===== config.mk =====
export PLATFORM = ihp-sg13g2
export DESIGN_NAME = alu_issue
export DESIGN_NICKNAME = d
export VERILOG_FILES = /design/src/rtl/alu_issue.sv
export SDC_FILE = /design/constraint.sdc
export NUM_CORES = 1
export LEC_CHECK = 0
export ABC_AREA = 1
export BUFFER_PORTS_ARGS = -buffer_cell sg13g2_buf_2
export CORE_AREA = 20 20 240 243
export CTS_BUF_LIST = sg13g2_buf_16
export CTS_CLUSTER_DIAMETER = 100
export CTS_CLUSTER_SIZE = 6
export DETAILED_ROUTE_END_ITERATION = 10
export DIE_AREA = 0 0 260 263
export PLACE_DENSITY_LB_ADDON = 0.08
export SLEW_MARGIN = 20
export SYNTH_ARGS = -nofsm -noshare
export SYNTH_HDL_FRONTEND = slang
export SYNTH_SLANG_ARGS = --single-unit
export TNS_END_PERCENT = 20

===== constraint.sdc =====
create_clock -name clk -period 1.3 [get_ports clk]
set_input_delay 0.13 -clock clk [delete_from_list [all_inputs] [get_ports clk]]
set_output_delay 0.13 -clock clk [all_outputs]
set_load 0.005 [all_outputs]

===== src/rtl/alu_issue.sv =====
// Operand-issue / result-capture stage ahead of the multi-cycle MIPS ALU.
// Latches an instruction, decodes it to ALU Ctrl + operands, then captures C/Compare/overflow.
module alu_issue (
    input  logic        clk,
    input  logic        rst,
    input  logic        start,
    input  logic [31:0] instr,
    input  logic [31:0] rs_data,
    input  logic [31:0] rt_data,
    output logic [31:0] alu_a,
    output logic [31:0] alu_b,
    output logic [4:0]  alu_ctrl,
    input  logic [31:0] alu_c,
    input  logic        alu_compare,
    output logic [31:0] result,
    output logic        cmp_flag,
    output logic        is_branch,
    output logic        ovf,
    output logic        illegal,
    output logic        busy,
    output logic        done
);

    localparam logic [4:0] ALUOp_NOP  = 5'd0;
    localparam logic [4:0] ALUOp_ADD  = 5'd1;
    localparam logic [4:0] ALUOp_ADDU = 5'd2;
    localparam logic [4:0] ALUOp_SUB  = 5'd3;
    localparam logic [4:0] ALUOp_SUBU = 5'd4;
    localparam logic [4:0] ALUOp_AND  = 5'd5;
    localparam logic [4:0] ALUOp_OR   = 5'd6;
    localparam logic [4:0] ALUOp_XOR  = 5'd7;
    localparam logic [4:0] ALUOp_NOR  = 5'd8;
    localparam logic [4:0] ALUOp_SLT  = 5'd9;
    localparam logic [4:0] ALUOp_SLTU = 5'd10;
    localparam logic [4:0] ALUOp_SEQ  = 5'd11;
    localparam logic [4:0] ALUOp_SNE  = 5'd12;
    localparam logic [4:0] ALUOp_LEZ  = 5'd13;
    localparam logic [4:0] ALUOp_GTZ  = 5'd14;
    localparam logic [4:0] ALUOp_LTZ  = 5'd15;
    localparam logic [4:0] ALUOp_GEZ  = 5'd16;

    typedef enum logic [1:0] {
        IDLE   = 2'd0,
        DECODE = 2'd1,
        EXEC   = 2'd2,
        DONE   = 2'd3
    } state_t;

    state_t      state_r;
    logic [31:0] instr_r;
    logic [31:0] rs_r;
    logic [31:0] rt_r;
    logic        dec_branch_r;
    logic        dec_illegal_r;

    logic [5:0]  op_s;
    logic [5:0]  funct_s;
    logic [4:0]  rt_field_s;
    logic [15:0] imm_s;
    logic [31:0] sext_s;
    logic [31:0] zext_s;
    logic [4:0]  ctrl_s;
    logic [31:0] b_s;
    logic        branch_s;
    logic        illegal_s;
    logic        ovf_s;
    logic        unused_rs_field_s;

    assign op_s              = instr_r[31:26];
    assign rt_field_s        = instr_r[20:16];
    assign imm_s             = instr_r[15:0];
    assign funct_s           = instr_r[5:0];
    assign sext_s            = {{16{imm_s[15]}}, imm_s};
    assign zext_s            = {16'h0000, imm_s};
    assign unused_rs_field_s = ^instr_r[25:21];

    // Opcode/funct decode into ALU control, operand B and branch/illegal tags
    always_comb begin
        ctrl_s    = ALUOp_NOP;
        b_s       = 32'd0;
        branch_s  = 1'b0;
        illegal_s = 1'b0;
        case (op_s)
            6'h00: begin
                b_s = rt_r;
                case (funct_s)
                    6'h20:   ctrl_s = ALUOp_ADD;
                    6'h21:   ctrl_s = ALUOp_ADDU;
                    6'h22:   ctrl_s = ALUOp_SUB;
                    6'h23:   ctrl_s = ALUOp_SUBU;
                    6'h24:   ctrl_s = ALUOp_AND;
                    6'h25:   ctrl_s = ALUOp_OR;
                    6'h26:   ctrl_s = ALUOp_XOR;
                    6'h27:   ctrl_s = ALUOp_NOR;
                    6'h2A:   ctrl_s = ALUOp_SLT;
                    6'h2B:   ctrl_s = ALUOp_SLTU;
                    default: begin
                        b_s       = 32'd0;
                        illegal_s = 1'b1;
                    end
                endcase
            end
            6'h08: begin ctrl_s = ALUOp_ADD;  b_s = sext_s; end
            6'h09: begin ctrl_s = ALUOp_ADDU; b_s = sext_s; end
            6'h0A: begin ctrl_s = ALUOp_SLT;  b_s = sext_s; end
            6'h0B: begin ctrl_s = ALUOp_SLTU; b_s = sext_s; end
            6'h0C: begin ctrl_s = ALUOp_AND;  b_s = zext_s; end
            6'h0D: begin ctrl_s = ALUOp_OR;   b_s = zext_s; end
            6'h0E: begin ctrl_s = ALUOp_XOR;  b_s = zext_s; end
            6'h0F: begin ctrl_s = ALUOp_NOP;  b_s = {imm_s, 16'h0000}; end
            6'h23, 6'h2B: begin ctrl_s = ALUOp_ADDU; b_s = sext_s; end
            6'h04: begin ctrl_s = ALUOp_SEQ; b_s = rt_r; branch_s = 1'b1; end
            6'h05: begin ctrl_s = ALUOp_SNE; b_s = rt_r; branch_s = 1'b1; end
            6'h06: begin ctrl_s = ALUOp_LEZ; branch_s = 1'b1; end
            6'h07: begin ctrl_s = ALUOp_GTZ; branch_s = 1'b1; end
            6'h01: begin
                if (rt_field_s == 5'd0) begin
                    ctrl_s   = ALUOp_LTZ;
                    branch_s = 1'b1;
                end else if (rt_field_s == 5'd1) begin
                    ctrl_s   = ALUOp_GEZ;
                    branch_s = 1'b1;
                end else begin
                    illegal_s = 1'b1;
                end
            end
            default: illegal_s = 1'b1;
        endcase
    end

    // Signed overflow from the operands actually presented to the ALU this cycle
    always_comb begin
        ovf_s = 1'b0;
        if (alu_ctrl == ALUOp_ADD) begin
            ovf_s = (alu_a[31] == alu_b[31]) && (alu_c[31] != alu_a[31]);
        end else if (alu_ctrl == ALUOp_SUB) begin
            ovf_s = (alu_a[31] != alu_b[31]) && (alu_c[31] != alu_a[31]);
        end else begin
            ovf_s = 1'b0;
        end
    end

    // Issue FSM: latch, drive operands, capture ALU outputs, pulse done
    always_ff @(posedge clk) begin
        if (rst) begin
            state_r       <= IDLE;
            instr_r       <= 32'd0;
            rs_r          <= 32'd0;
            rt_r          <= 32'd0;
            dec_branch_r  <= 1'b0;
            dec_illegal_r <= 1'b0;
            alu_a         <= 32'd0;
            alu_b         <= 32'd0;
            alu_ctrl      <= ALUOp_NOP;
            result        <= 32'd0;
            cmp_flag      <= 1'b0;
            is_branch     <= 1'b0;
            ovf           <= 1'b0;
            illegal       <= 1'b0;
            busy          <= 1'b0;
            done          <= 1'b0;
        end else begin
            case (state_r)
                IDLE: begin
                    done <= 1'b0;
                    if (start) begin
                        instr_r <= instr;
                        rs_r    <= rs_data;
                        rt_r    <= rt_data;
                        busy    <= 1'b1;
                        state_r <= DECODE;
                    end else begin
                        busy    <= 1'b0;
                        state_r <= IDLE;
                    end
                end
                DECODE: begin
                    alu_a         <= rs_r;
                    alu_b         <= b_s;
                    alu_ctrl      <= ctrl_s;
                    dec_branch_r  <= branch_s;
                    dec_illegal_r <= illegal_s;
                    state_r       <= EXEC;
                end
                EXEC: begin
                    result    <= dec_branch_r ? 32'd0 : alu_c;
                    cmp_flag  <= dec_branch_r ? alu_compare : 1'b0;
                    is_branch <= dec_branch_r;
                    illegal   <= dec_illegal_r;
                    ovf       <= ovf_s;
                    done      <= 1'b1;
                    state_r   <= DONE;
                end
                DONE: begin
                    done    <= 1'b0;
                    busy    <= 1'b0;
                    state_r <= IDLE;
                end
                default: begin
                    done    <= 1'b0;
                    busy    <= 1'b0;
                    state_r <= IDLE;
                end
            endcase
        end
    end

endmodule


==> results of run 1 <==
==> final cells by class <==
cell class / count / area (sq um)
clock buffers: 49 / 2220
clock inverters: 1 / 7.26
fillers: 2929 / 25100
inverters: 104 / 572
multi-input cells: 602 / 5510
flip-flops and latches: 202 / 9900
tie cells: 202 / 1470
repair buffers: 377 / 3410
==> power breakdown <==
part | switching, uW | internal [uW]
Combinational | 1020 | 690
Sequential | 218 | 9190
Clock | 2260 | 5470
Total | 3500 | 15400
==> sequential cells by signal, summed over array words and instances (netlist names) <==
| register | count |
|---|---|
| done | 1 |
| ovf | 1 |
| rt_r | 32 |
| busy | 1 |
| rs_r | 32 |
| illegal | 1 |
| alu_b | 32 |
| alu_ctrl | 5 |
| state_r | 2 |
| dec_branch_r | 1 |
| alu_a | 32 |
| instr_r | 27 |
| result | 32 |
| cmp_flag | 1 |
| is_branch | 1 |
| dec_illegal_r | 1 |
==> through the flow <==
| step | utilization | power [uW] |
|---|---|---|
| global route | 0.479 | 19500 |
| finish | 0.479 | 18900 |
| CTS | 0.478 | 19000 |
| global placement | 0.432 | 11200 |
| floorplan | - | 10400 |
| detailed placement | 0.432 | 11200 |
==> routing by layer <==
layer | up-vias | part of all wire
Metal1 | 4363 | -
Metal4 | 0 | 0.0059
Metal2 | 3502 | 0.52
Metal5 | - | 0
Metal3 | 50 | 0.47
==> cells by family (layout without fill, tap and decap cells) <==
group                     after synthesis  after routing
AOI/OAI and AO/OA                     382            382
xor gates and xnor gates                1              1
buffers and inverters                 181            531
DFF                                   202            202
other                                   1            202
and+or+nand+nor                       219            219
==> placed cells by master, fill, tap and decap left out, types with 2 or more instances in the layout <==
| cell | synthesis | routed |
|---|---|---|
| buf_2 | 17 | 258 |
| dfrbpq_1 | 202 | 202 |
| tiehi | 1 | 202 |
| a21oi_1 | 186 | 186 |
| o21ai_1 | 166 | 166 |
| buf_1 | 51 | 103 |
| inv_1 | 102 | 101 |
| nand2_1 | 64 | 64 |
| nor2_1 | 53 | 52 |
| buf_16 | 4 | 49 |
| nand3_1 | 48 | 48 |
| nand2_2 | 33 | 33 |
| a21oi_2 | 30 | 30 |
| buf_8 | 3 | 10 |
| nor3_1 | 6 | 6 |
| buf_4 | 2 | 6 |
| inv_2 | 2 | 4 |
| nor2_2 | 3 | 4 |
| nor2b_1 | 3 | 3 |
| nand2b_2 | 1 | 2 |
| nand4_1 | 2 | 2 |
==> timing repair <==
item                                    CTS  global route
pin swaps                                 0             2
endpoints found under the setup margin    3            30
endpoints found under the hold margin     0             0
gates resized for setup                   1             4
setup buffers                             0             4
==> final timing paths <==
check / depth (start not counted) / end / slack (ns) / startpoint
setup / recovery: 10 / alu_b[12] / 0.11 / instr_r[26]
hold / removal: 2 / result[18] / 0.03 / rst
setup reg to reg: 10 / alu_b[12] / 0.11 / instr_r[26]
hold reg to reg: 2 / illegal / 0.28 / dec_illegal_r
==> impl_results.md, run 1 <==
- Xor and xnor area share after synthesis: 0.000865
- Top delay family on crit path: simple AND/OR/NAND/NOR gates
- Outcome: complete, no violations
- Worst-path clk slew: 0.02 ns
- P_leak: 1.70 uW
- Die W: 260 microns
- Max-Cap Viols: 0
- Pre-CTS WS: -0.0139 ns
- Yosys reg bits: 202
- Final worst-path setup slack: about 0.11 ns
- Post-synthesis mux area share: 0
- Io pins: 239
- Final slew viol count: 0
- YS warnings: 1
- Die area: approximately 68000 sq um
- Grt Metal2 use: 0.183
- Count leader, synth: dfrbpq_1
- H-tree levels: 3
- Antenna diode count: 0
- Crit path max fanout: 8
- Area share of the largest cell type after synthesis: 0.590
- Total negative setup slack: 0 ns
- Busiest layer in global routing: Metal2
- CTS tree: done
- Number of global-route vias before repair: approximately 8600
- CP endpoint kind: register
- Final period utilization: 0.919
- Dpl cells: 1484
- Dominant synthesized flop cell: dfrbpq_1
- Row count: between 50 and 60
- Maximum vdd drop: 18.5 mV
- TritonCTS Sinks: 202
- Min Hold Slack: 0.0287 ns
- Power per standard cell area: approximately 820 nW/um^2
- Vias: 7915
- GR Util Metal3: 0.129
- First-pass GRT wire length: between 60000 and 70000 microns
- Metal3 WL post-DR: 18800 microns
- Area grow syn2layout: 37.6%
- Placed cell area: 20800 sq um
- GRT Overall Usage: 0.0767
- Crit path cell chain: buf_1 -> nor2_2 -> nand2_2 -> nor2b_2 -> nand2b_2 -> nand3_1 -> buf_8 -> buf_4 -> nand2_2 -> a21oi_2
- Final min period: 1.19 ns
- Final hold violations: 0
- Final wirelength: 39800 microns
- Sum of buffers and inverters on the critical path: 3
- Simple-Gate Fraction of Synth Area: 0.111
- Syn avg cell area: about 17 sq um
- PortBufs: 233
- CP required: 1.44 ns
- Slew @ Worst Pin: 0.219 ns
- Skew final: ~0.0054 ns
- Initial antenna violation count: 0
- Startpoint types: register
- Initial DRC Count: approximately 300
- Die Ht: about 260 microns
- Fmax: about 0.84 GHz
- Largest net degree at the start of global routing: 9
- Antenna-violating nets left: 0
- Normalized max-slew margin: 0.912
- Drt wl/cell: 25.9 microns
- CTS max path bufs: 3
- Core Area: 48200 sq um
- Wl on Metal2: slightly above 20000 microns
- Worst skew pair latency: roughly 0.26 ns
- Slowest CP cell: dfrbpq_1
- Post-synthesis compound-gate area fraction: 0.216
- DRC Markers: 0
- RePlAce Congestion: 0.569
- Cell taking the most area after synthesis: dfrbpq_1
- Largest family of logic cells by synthesized area: compound AO/OA/AOI/OAI gates
- Seq/Total Area, Yosys: 0.590
- Post-Synthesis Cell Area: 16800 sq um
- Vias per Instance: 5.15
- Worst path max stage delay: 0.18 ns
- Fraction of layout cells with a size suffix above 1: 0.258
- Crit path kind: register to register
- Final Cell Area: 23100 sq um
- Hold/Removal Path Class: input port to register
- Most frequent cells after synthesis: dfrbpq_1, a21oi_1, o21ai_1
- Post-layout nets: around 1700
- GRT overflow: 0
- Cell mode on critical path: nand2_2
- Synth top area cells: dfrbpq_1, a21oi_1, o21ai_1
- Tap cells: 0
- Pre-Repair DR Iteration Count: 4
- Distinct cells, synth: 27
- Cts bufs inserted: between 40 and 50
- Arrival time worst endpoint: roughly 1.3 ns
- Clock root buffer: buf_16
- Metal4 WL: 235 microns
- Final Non-Filler Cells: ~1500
- GRT Metal4 Usage: 0
- Setup violations, final: 0
- Cells after Synth: around 990
- RSZ-0062 raised after global routing: no
- Detailed Place HPWL: 31900 microns
- Starting Density: 0.348
- CTS Hold Bufs: 0
- Max-fanout violation count: 0
Note: power is estimated with default switching activity, not from simulation.
==> run 2: changes to the inputs <==
RECOVER_POWER = 100   (was default)
==> run 2 against run 1 <==
Compared with the run above:
- flip-flop and latch count is the same
- critical path depth is the same
- clock-buffer cell count is the same
- sequential share of layout area grew 0.44 points
- clock power is essentially flat
- largest cell class unchanged
==> impl_results.md, run 2 (same netlist as run 1, synthesis figures left out) <==
- Antenna-violating nets left: 0 (unchanged)
- Detailed Place HPWL: 31900 microns (unchanged)
- Final worst-path setup slack: 0.101 ns (-0.00410 ns)
- Final hold violations: 0 (unchanged)
- Reg2reg end: alu_b[13]
- Final slew viol count: 0 (unchanged)
- Pre-Repair DR Iteration Count: 4 (unchanged)
- Placed cell area: 20800 sq um (unchanged)
- Area grow syn2layout: 36.2%
- Final wirelength: 39600 microns (-0.39%)
- Core Area: 48200 sq um (unchanged)
- Initial antenna violation count: 0 (unchanged)
- Final period utilization: 0.922 (+0.00316)
- R2R setup slack: 0.10 ns (about the same)
- H-tree levels: 3 (unchanged)
- GRT Overall Usage: 0.0767 (unchanged)
- Drt wl/cell: 25.8 microns (-0.39%)
- Cts bufs inserted: 43 (unchanged)
- Crit path kind: register to register
- Total negative setup slack: 0 ns (unchanged)
- Skew final: 0.00504 ns (-0.000329 ns)
- GRT overflow: 0 (unchanged)
- CP endpoint kind: register
- Wl on Metal2: 20700 microns (-0.10%)
- CTS tree: done
- Outcome: complete, no violations
- Arrival time worst endpoint: 1.33 ns (about the same)
- P_leak: 1.70 uW (-0.12%)
- Post-layout nets: 1664 (unchanged)
- Antenna diode count: 0 (unchanged)
- Die area: 68400 sq um (unchanged)
- Metal3 WL post-DR: 18800 microns (-0.12%)
- Max-fanout violation count: 0 (unchanged)
- Power per standard cell area: 822 nW/um^2 (+0.63%)
- Die Ht: 263 microns (unchanged)
- Max-Cap Viols: 0 (unchanged)
- First-pass GRT wire length: 60700 microns (unchanged)
- Pre-CTS WS: -0.0139 ns (unchanged)
- Final min period: 1.20 ns (+0.00410 ns)
- Most common cell after layout, fill and taps aside: buf_1
- Maximum vdd drop: 21.0 mV (+13%)
- Metal4 WL: 124 microns (-47%)
- Final Cell Area: 22900 sq um (-1.0%)
- Slew @ Worst Pin: 0.225 ns (+0.00568 ns)
- Clock root buffer: buf_16
- Reg2Reg Depth: 10 (unchanged)
- Startpoint types: register
- Row count: 58 (unchanged)
- RSZ-0062 raised after global routing: no
- Vias: 7890 (-0.32%)
- CP endpoint: alu_b[13]
- Worst skew pair latency: 0.26 ns (about the same)
- Starting Density: 0.348 (unchanged)
- Hold/Removal Path Class: input port to register
- Io pins: 239 (unchanged)
- Number of global-route vias before repair: 8573 (unchanged)
- Largest net degree at the start of global routing: 9 (unchanged)
- RePlAce Congestion: 0.569 (unchanged)
- CTS max path bufs: 3 (unchanged)
- PortBufs: 233 (unchanged)
- Worst-path clk slew: 0.02 ns (about the same)
- CP startpoint: instr_r[26]
- Worst R2R Start: instr_r[26]
- Tap cells: 0 (unchanged)
- TritonCTS Sinks: 202 (unchanged)
- Die W: 260 microns (unchanged)
- Initial DRC Count: 274 (-7.4%)
- Normalized max-slew margin: 0.910 (-0.00227)
- Fraction of layout cells with a size suffix above 1: 0.179 (-0.0794)
- Crit path max fanout: 8 (unchanged)
- Setup violations, final: 0 (unchanged)
- Most frequent cells in the layout: buf_1, dfrbpq_1, tiehi
- Fmax: 0.834 GHz (-0.34%)
- Vias per Instance: 5.13 (-0.32%)
- CP required: 1.43 ns (about the same)
- DRC Markers: 0 (unchanged)
- Post-Route Utilization: 0.474 (-0.00489)
## run 2: worst min path at each step
stage                       endpoint          start  slack, ns  cells after the start
after floorplan           result[25]      alu_c[25]       0.24                      2
after global placement       illegal  dec_illegal_r       0.27                      2
after detailed placement     illegal  dec_illegal_r       0.28                      2
after CTS                 result[18]            rst      0.003                      2
after global routing      result[18]            rst       0.01                      2
final                     result[18]            rst       0.03                      2
## run 2: worst max-delay path, cell delays in order (launching register included)
cell and delay, ns:
dfrbpq_1 0.18, buf_1 0.10, nor2_2 0.10, nand2_2 0.07
nor2b_2 0.09, nand2b_2 0.08, nand3_1 0.10, buf_8 0.12
buf_4 0.12, nand2_2 0.05, a21oi_1 0.06
## run 2: metal layers
metal | part of all wire | GRT usage | up-vias
Metal1 | - | - | 4363
Metal2 | 0.52 | 0.183 | 3485
Metal3 | 0.47 | 0.129 | 42
Metal4 | 0.0031 | 0 | 0
Metal5 | 0 | 0 | -
## run 2: metrics by stage
stage          power [uW]  hold WS, ns  instances
2_1_floorplan       10400        0.244       1187
3_3_place_gp        11200        0.274       1484
3_5_place_dp        11200        0.276       1484
4_1_cts             19000      0.00289       1534
5_1_grt             19400       0.0110       1537
6_report            18800       0.0340       1537
## run 2: power by group
part,internal (uW),switching (uW)
combinational,625,1020
sequential,9190,214
clock,5470,2260
total,15300,3490
## run 2: cell type report
| type | instances | area, sq um |
|---|---|---|
| clock buffers | 49 | 2220 |
| clock inverters | 1 | 7.26 |
| multi-input cells | 602 | 5500 |
| inverters | 104 | 570 |
| tie cells | 202 | 1470 |
| repair buffers | 377 | 3190 |
| fillers | 2984 | 25300 |
| flip-flops and latches | 202 | 9900 |
## run 2: repair_timing
| item | CTS | global route |
|---|---|---|
| setup buffers | 0 | 4 |
| endpoints found under the setup margin | 3 | 30 |
| resized for setup | 1 | 4 |
| pin swaps | 0 | 2 |
| hold buffers | 0 | 0 |
| hold endpoints to repair | 0 | 0 |
==> run 3: changes to the inputs <==
CORE_AREA = 18 18 238 241   (was 20 20 240 243)
CTS_CLUSTER_DIAMETER = 200   (was 100)
DIE_AREA = 0 0 256 259   (was 0 0 260 263)
SLEW_MARGIN = default   (was 20)
==> run 3 against run 2 <==
Compared with the run above:
- global-route usage down 0.056 points
- clock power about the same
- combinational power about the same
- fmax up 1.4%
- critical path type unchanged
- utilization down 0.10 points
- critical endpoint is now rs_r[14]
- non-clock buffer count down 8
- critical path depth down 3
- final area down 0.43%
- cell count down 0.52%
- clock-buffer cell count unchanged
- die area down 3.0%
==> impl_results.md, run 3 (same netlist as run 1, synthesis figures left out) <==
- Number of global-route vias before repair: 8375 (-2.3%)
- Hold/Removal Path Class: input port to register
- H-tree levels: 3 (unchanged)
- DRC Markers: 0 (unchanged)
- Vias: 7781 (-1.4%)
- Clock root buffer: buf_16
- Sw Share: 0.184 (-0.00166)
- Final Cell Area: 22800 sq um (-0.43%)
- Max-Cap Viols: 0 (unchanged)
- Pre-Repair DR Iteration Count: 4 (unchanged)
- P_leak: 1.70 uW (about the same)
- CTS Hold Bufs: 0 (unchanged)
- Part of the power in registers: 0.503 (+0.002)
- Post-layout nets: 1656 (-0.48%)
- Min Hold Slack: 0.0577 ns (+0.0237 ns)
- Normalized max-slew margin: 0.923 (+0.0130)
- PortBufs: 233 (unchanged)
- Core Area: 48100 sq um (-0.22%)
- Filler cells: 2967 (-0.57%)
- Dpl cells: 1478 (-0.40%)
- Starting Density: 0.349 (+0.000762)
- Area grow syn2layout: 35.6%
- Worst-path clk slew: 0.02 ns (about the same)
- Io pins: 239 (unchanged)
- Crit path max fanout: 8 (unchanged)
- Most frequent cells in the layout: buf_1, dfrbpq_1, tiehi
- Die area: 66300 sq um (-3.0%)
- Power per standard cell area: 823 nW/um^2 (+0.12%)
- Pre-CTS WS: 0.0483 ns (+0.0622 ns)
- Vias per Instance: 5.09 (-0.87%)
- Drt wl/cell: 25.1 microns (-2.6%)
- Max-fanout violation count: 0 (unchanged)
- Initial DRC Count: 269 (-1.8%)
- Final period utilization: 0.909 (-0.0131)
- Final slew viol count: 0 (unchanged)
- RePlAce Congestion: 0.520 (-8.7%)
- RSZ-0062 raised after global routing: yes
- Detailed Place HPWL: 30800 microns (-3.3%)
- TritonCTS Sinks: 202 (unchanged)
- Die W: 256 microns (-1.5%)
- Power Internal: 15300 uW (-0.10%)
- First-pass GRT wire length: 57800 microns (-4.8%)
- GRT Overall Usage: 0.0762 (-0.000563)
- Initial antenna violation count: 0 (unchanged)
- GRT overflow: 0 (unchanged)
- Antenna-violating nets left: 0 (unchanged)
- Outcome: complete, no violations
- Row count: 58 (unchanged)
- CP required: 1.43 ns (about the same)
- Setup violations, final: 0 (unchanged)
- Final min period: 1.18 ns (-0.0171 ns)
- Most common cell after layout, fill and taps aside: buf_1
- Cts bufs inserted: 43 (unchanged)
- Final Non-Filler Cells: 1529 (-0.52%)
- Crit path kind: register to register
- Placed cell area: 20700 sq um (-0.50%)
- Skew final: 0.00394 ns (-0.00111 ns)
- Final wirelength: 38400 microns (-3.2%)
- Startpoint types: register
- Switch Pwr: 3450 uW (-1.2%)
- Clock power frac: 0.411 (about the same)
- Post-Route Utilization: 0.473 (-0.00100)
- Die Ht: 259 microns (-1.5%)
- Final hold violations: 0 (unchanged)
- CTS max path bufs: 3 (unchanged)
- CP endpoint kind: register
- Combinational Power Share: 0.086 (about the same)
- Arrival time worst endpoint: 1.31 ns (-0.02 ns)
- Fraction of layout cells with a size suffix above 1: 0.178 (-0.00103)
- Antenna diode count: 0 (unchanged)
- Slew @ Worst Pin: 0.192 ns (-0.0326 ns)
- Maximum vdd drop: 19.7 mV (-6.3%)
- Largest net degree at the start of global routing: 9 (unchanged)
- Final worst-path setup slack: 0.118 ns (+0.0171 ns)
- CTS tree: done
- Worst skew pair latency: 0.26 ns (about the same)
- Tap cells: 0 (unchanged)
- Fmax: 0.846 GHz (+1.4%)
==> run 3: cell types whose count changed in the layout (fill, tap and decap cells not counted), moves of 2 or more <==
cell / delta
buf_2: -5
buf_8: -4
buf_4: +3
nand2_1: -3
nand2_2: +3
buf_1: -2
==> run 3: final timing paths <==
check | from | to | slack [ns] | cells past startpoint
worst min-delay path | alu_c[12] | result[12] | 0.06 | 3
worst min register to register | done | done | 0.28 | 2
worst max register to register | state_r[1] | rs_r[14] | 0.12 | 7
worst max-delay path | state_r[1] | rs_r[14] | 0.12 | 7
==> run 3: repair_timing <==
action,in CTS,in global routing
setup buffers,0,2
gates resized for setup,0,3
endpoints found under the hold margin,0,0
setup endpoints to repair,0,21
==> run 3: metal layers <==
metal | up-vias | GRT usage | wire (microns)
Metal5 | - | 0 | 0
Metal4 | 0 | 0 | 394
Metal3 | 53 | 0.130 | 18100
Metal2 | 3375 | 0.180 | 19900
Metal1 | 4353 | - | -
==> run 3: critical path, stage by stage, from the launching register on <==
cell and delay (ns):
dfrbpq_1 0.17, inv_1 0.05, nand3b_1 0.14, buf_1 0.20, buf_1 0.17, buf_1 0.17
o21ai_1 0.11, a21oi_1 0.05
==> run 3: area by class of cell <==
type,count,area [sq um],area share
sequential,202,9900,0.435
multi-input combinational,602,5510,0.242
timing repair buffer,369,3080,0.135
clock buffer,49,2220,0.0977
tie,202,1470,0.0644
inverter,104,570,0.0250
clock inverter,1,7.26,0.000319
==> run 3: per-stage QoR <==
stage               power [uW]  TNS (ns)
global placement         11200         0
detailed placement       11200         0
floorplan                10400         0
CTS                      18900         0
global route             19400  -0.00591
finish                   18700         0
==> run 3: power groups by stage <==
stage	Clock (uW)	Sequential (uW)	Combinational (uW)
floorplan	0	9420	982
global placement	0	9480	1680
detailed placement	0	9480	1690
CTS	7830	9420	1700
global route	8090	9450	1850
finish	7700	9410	1610
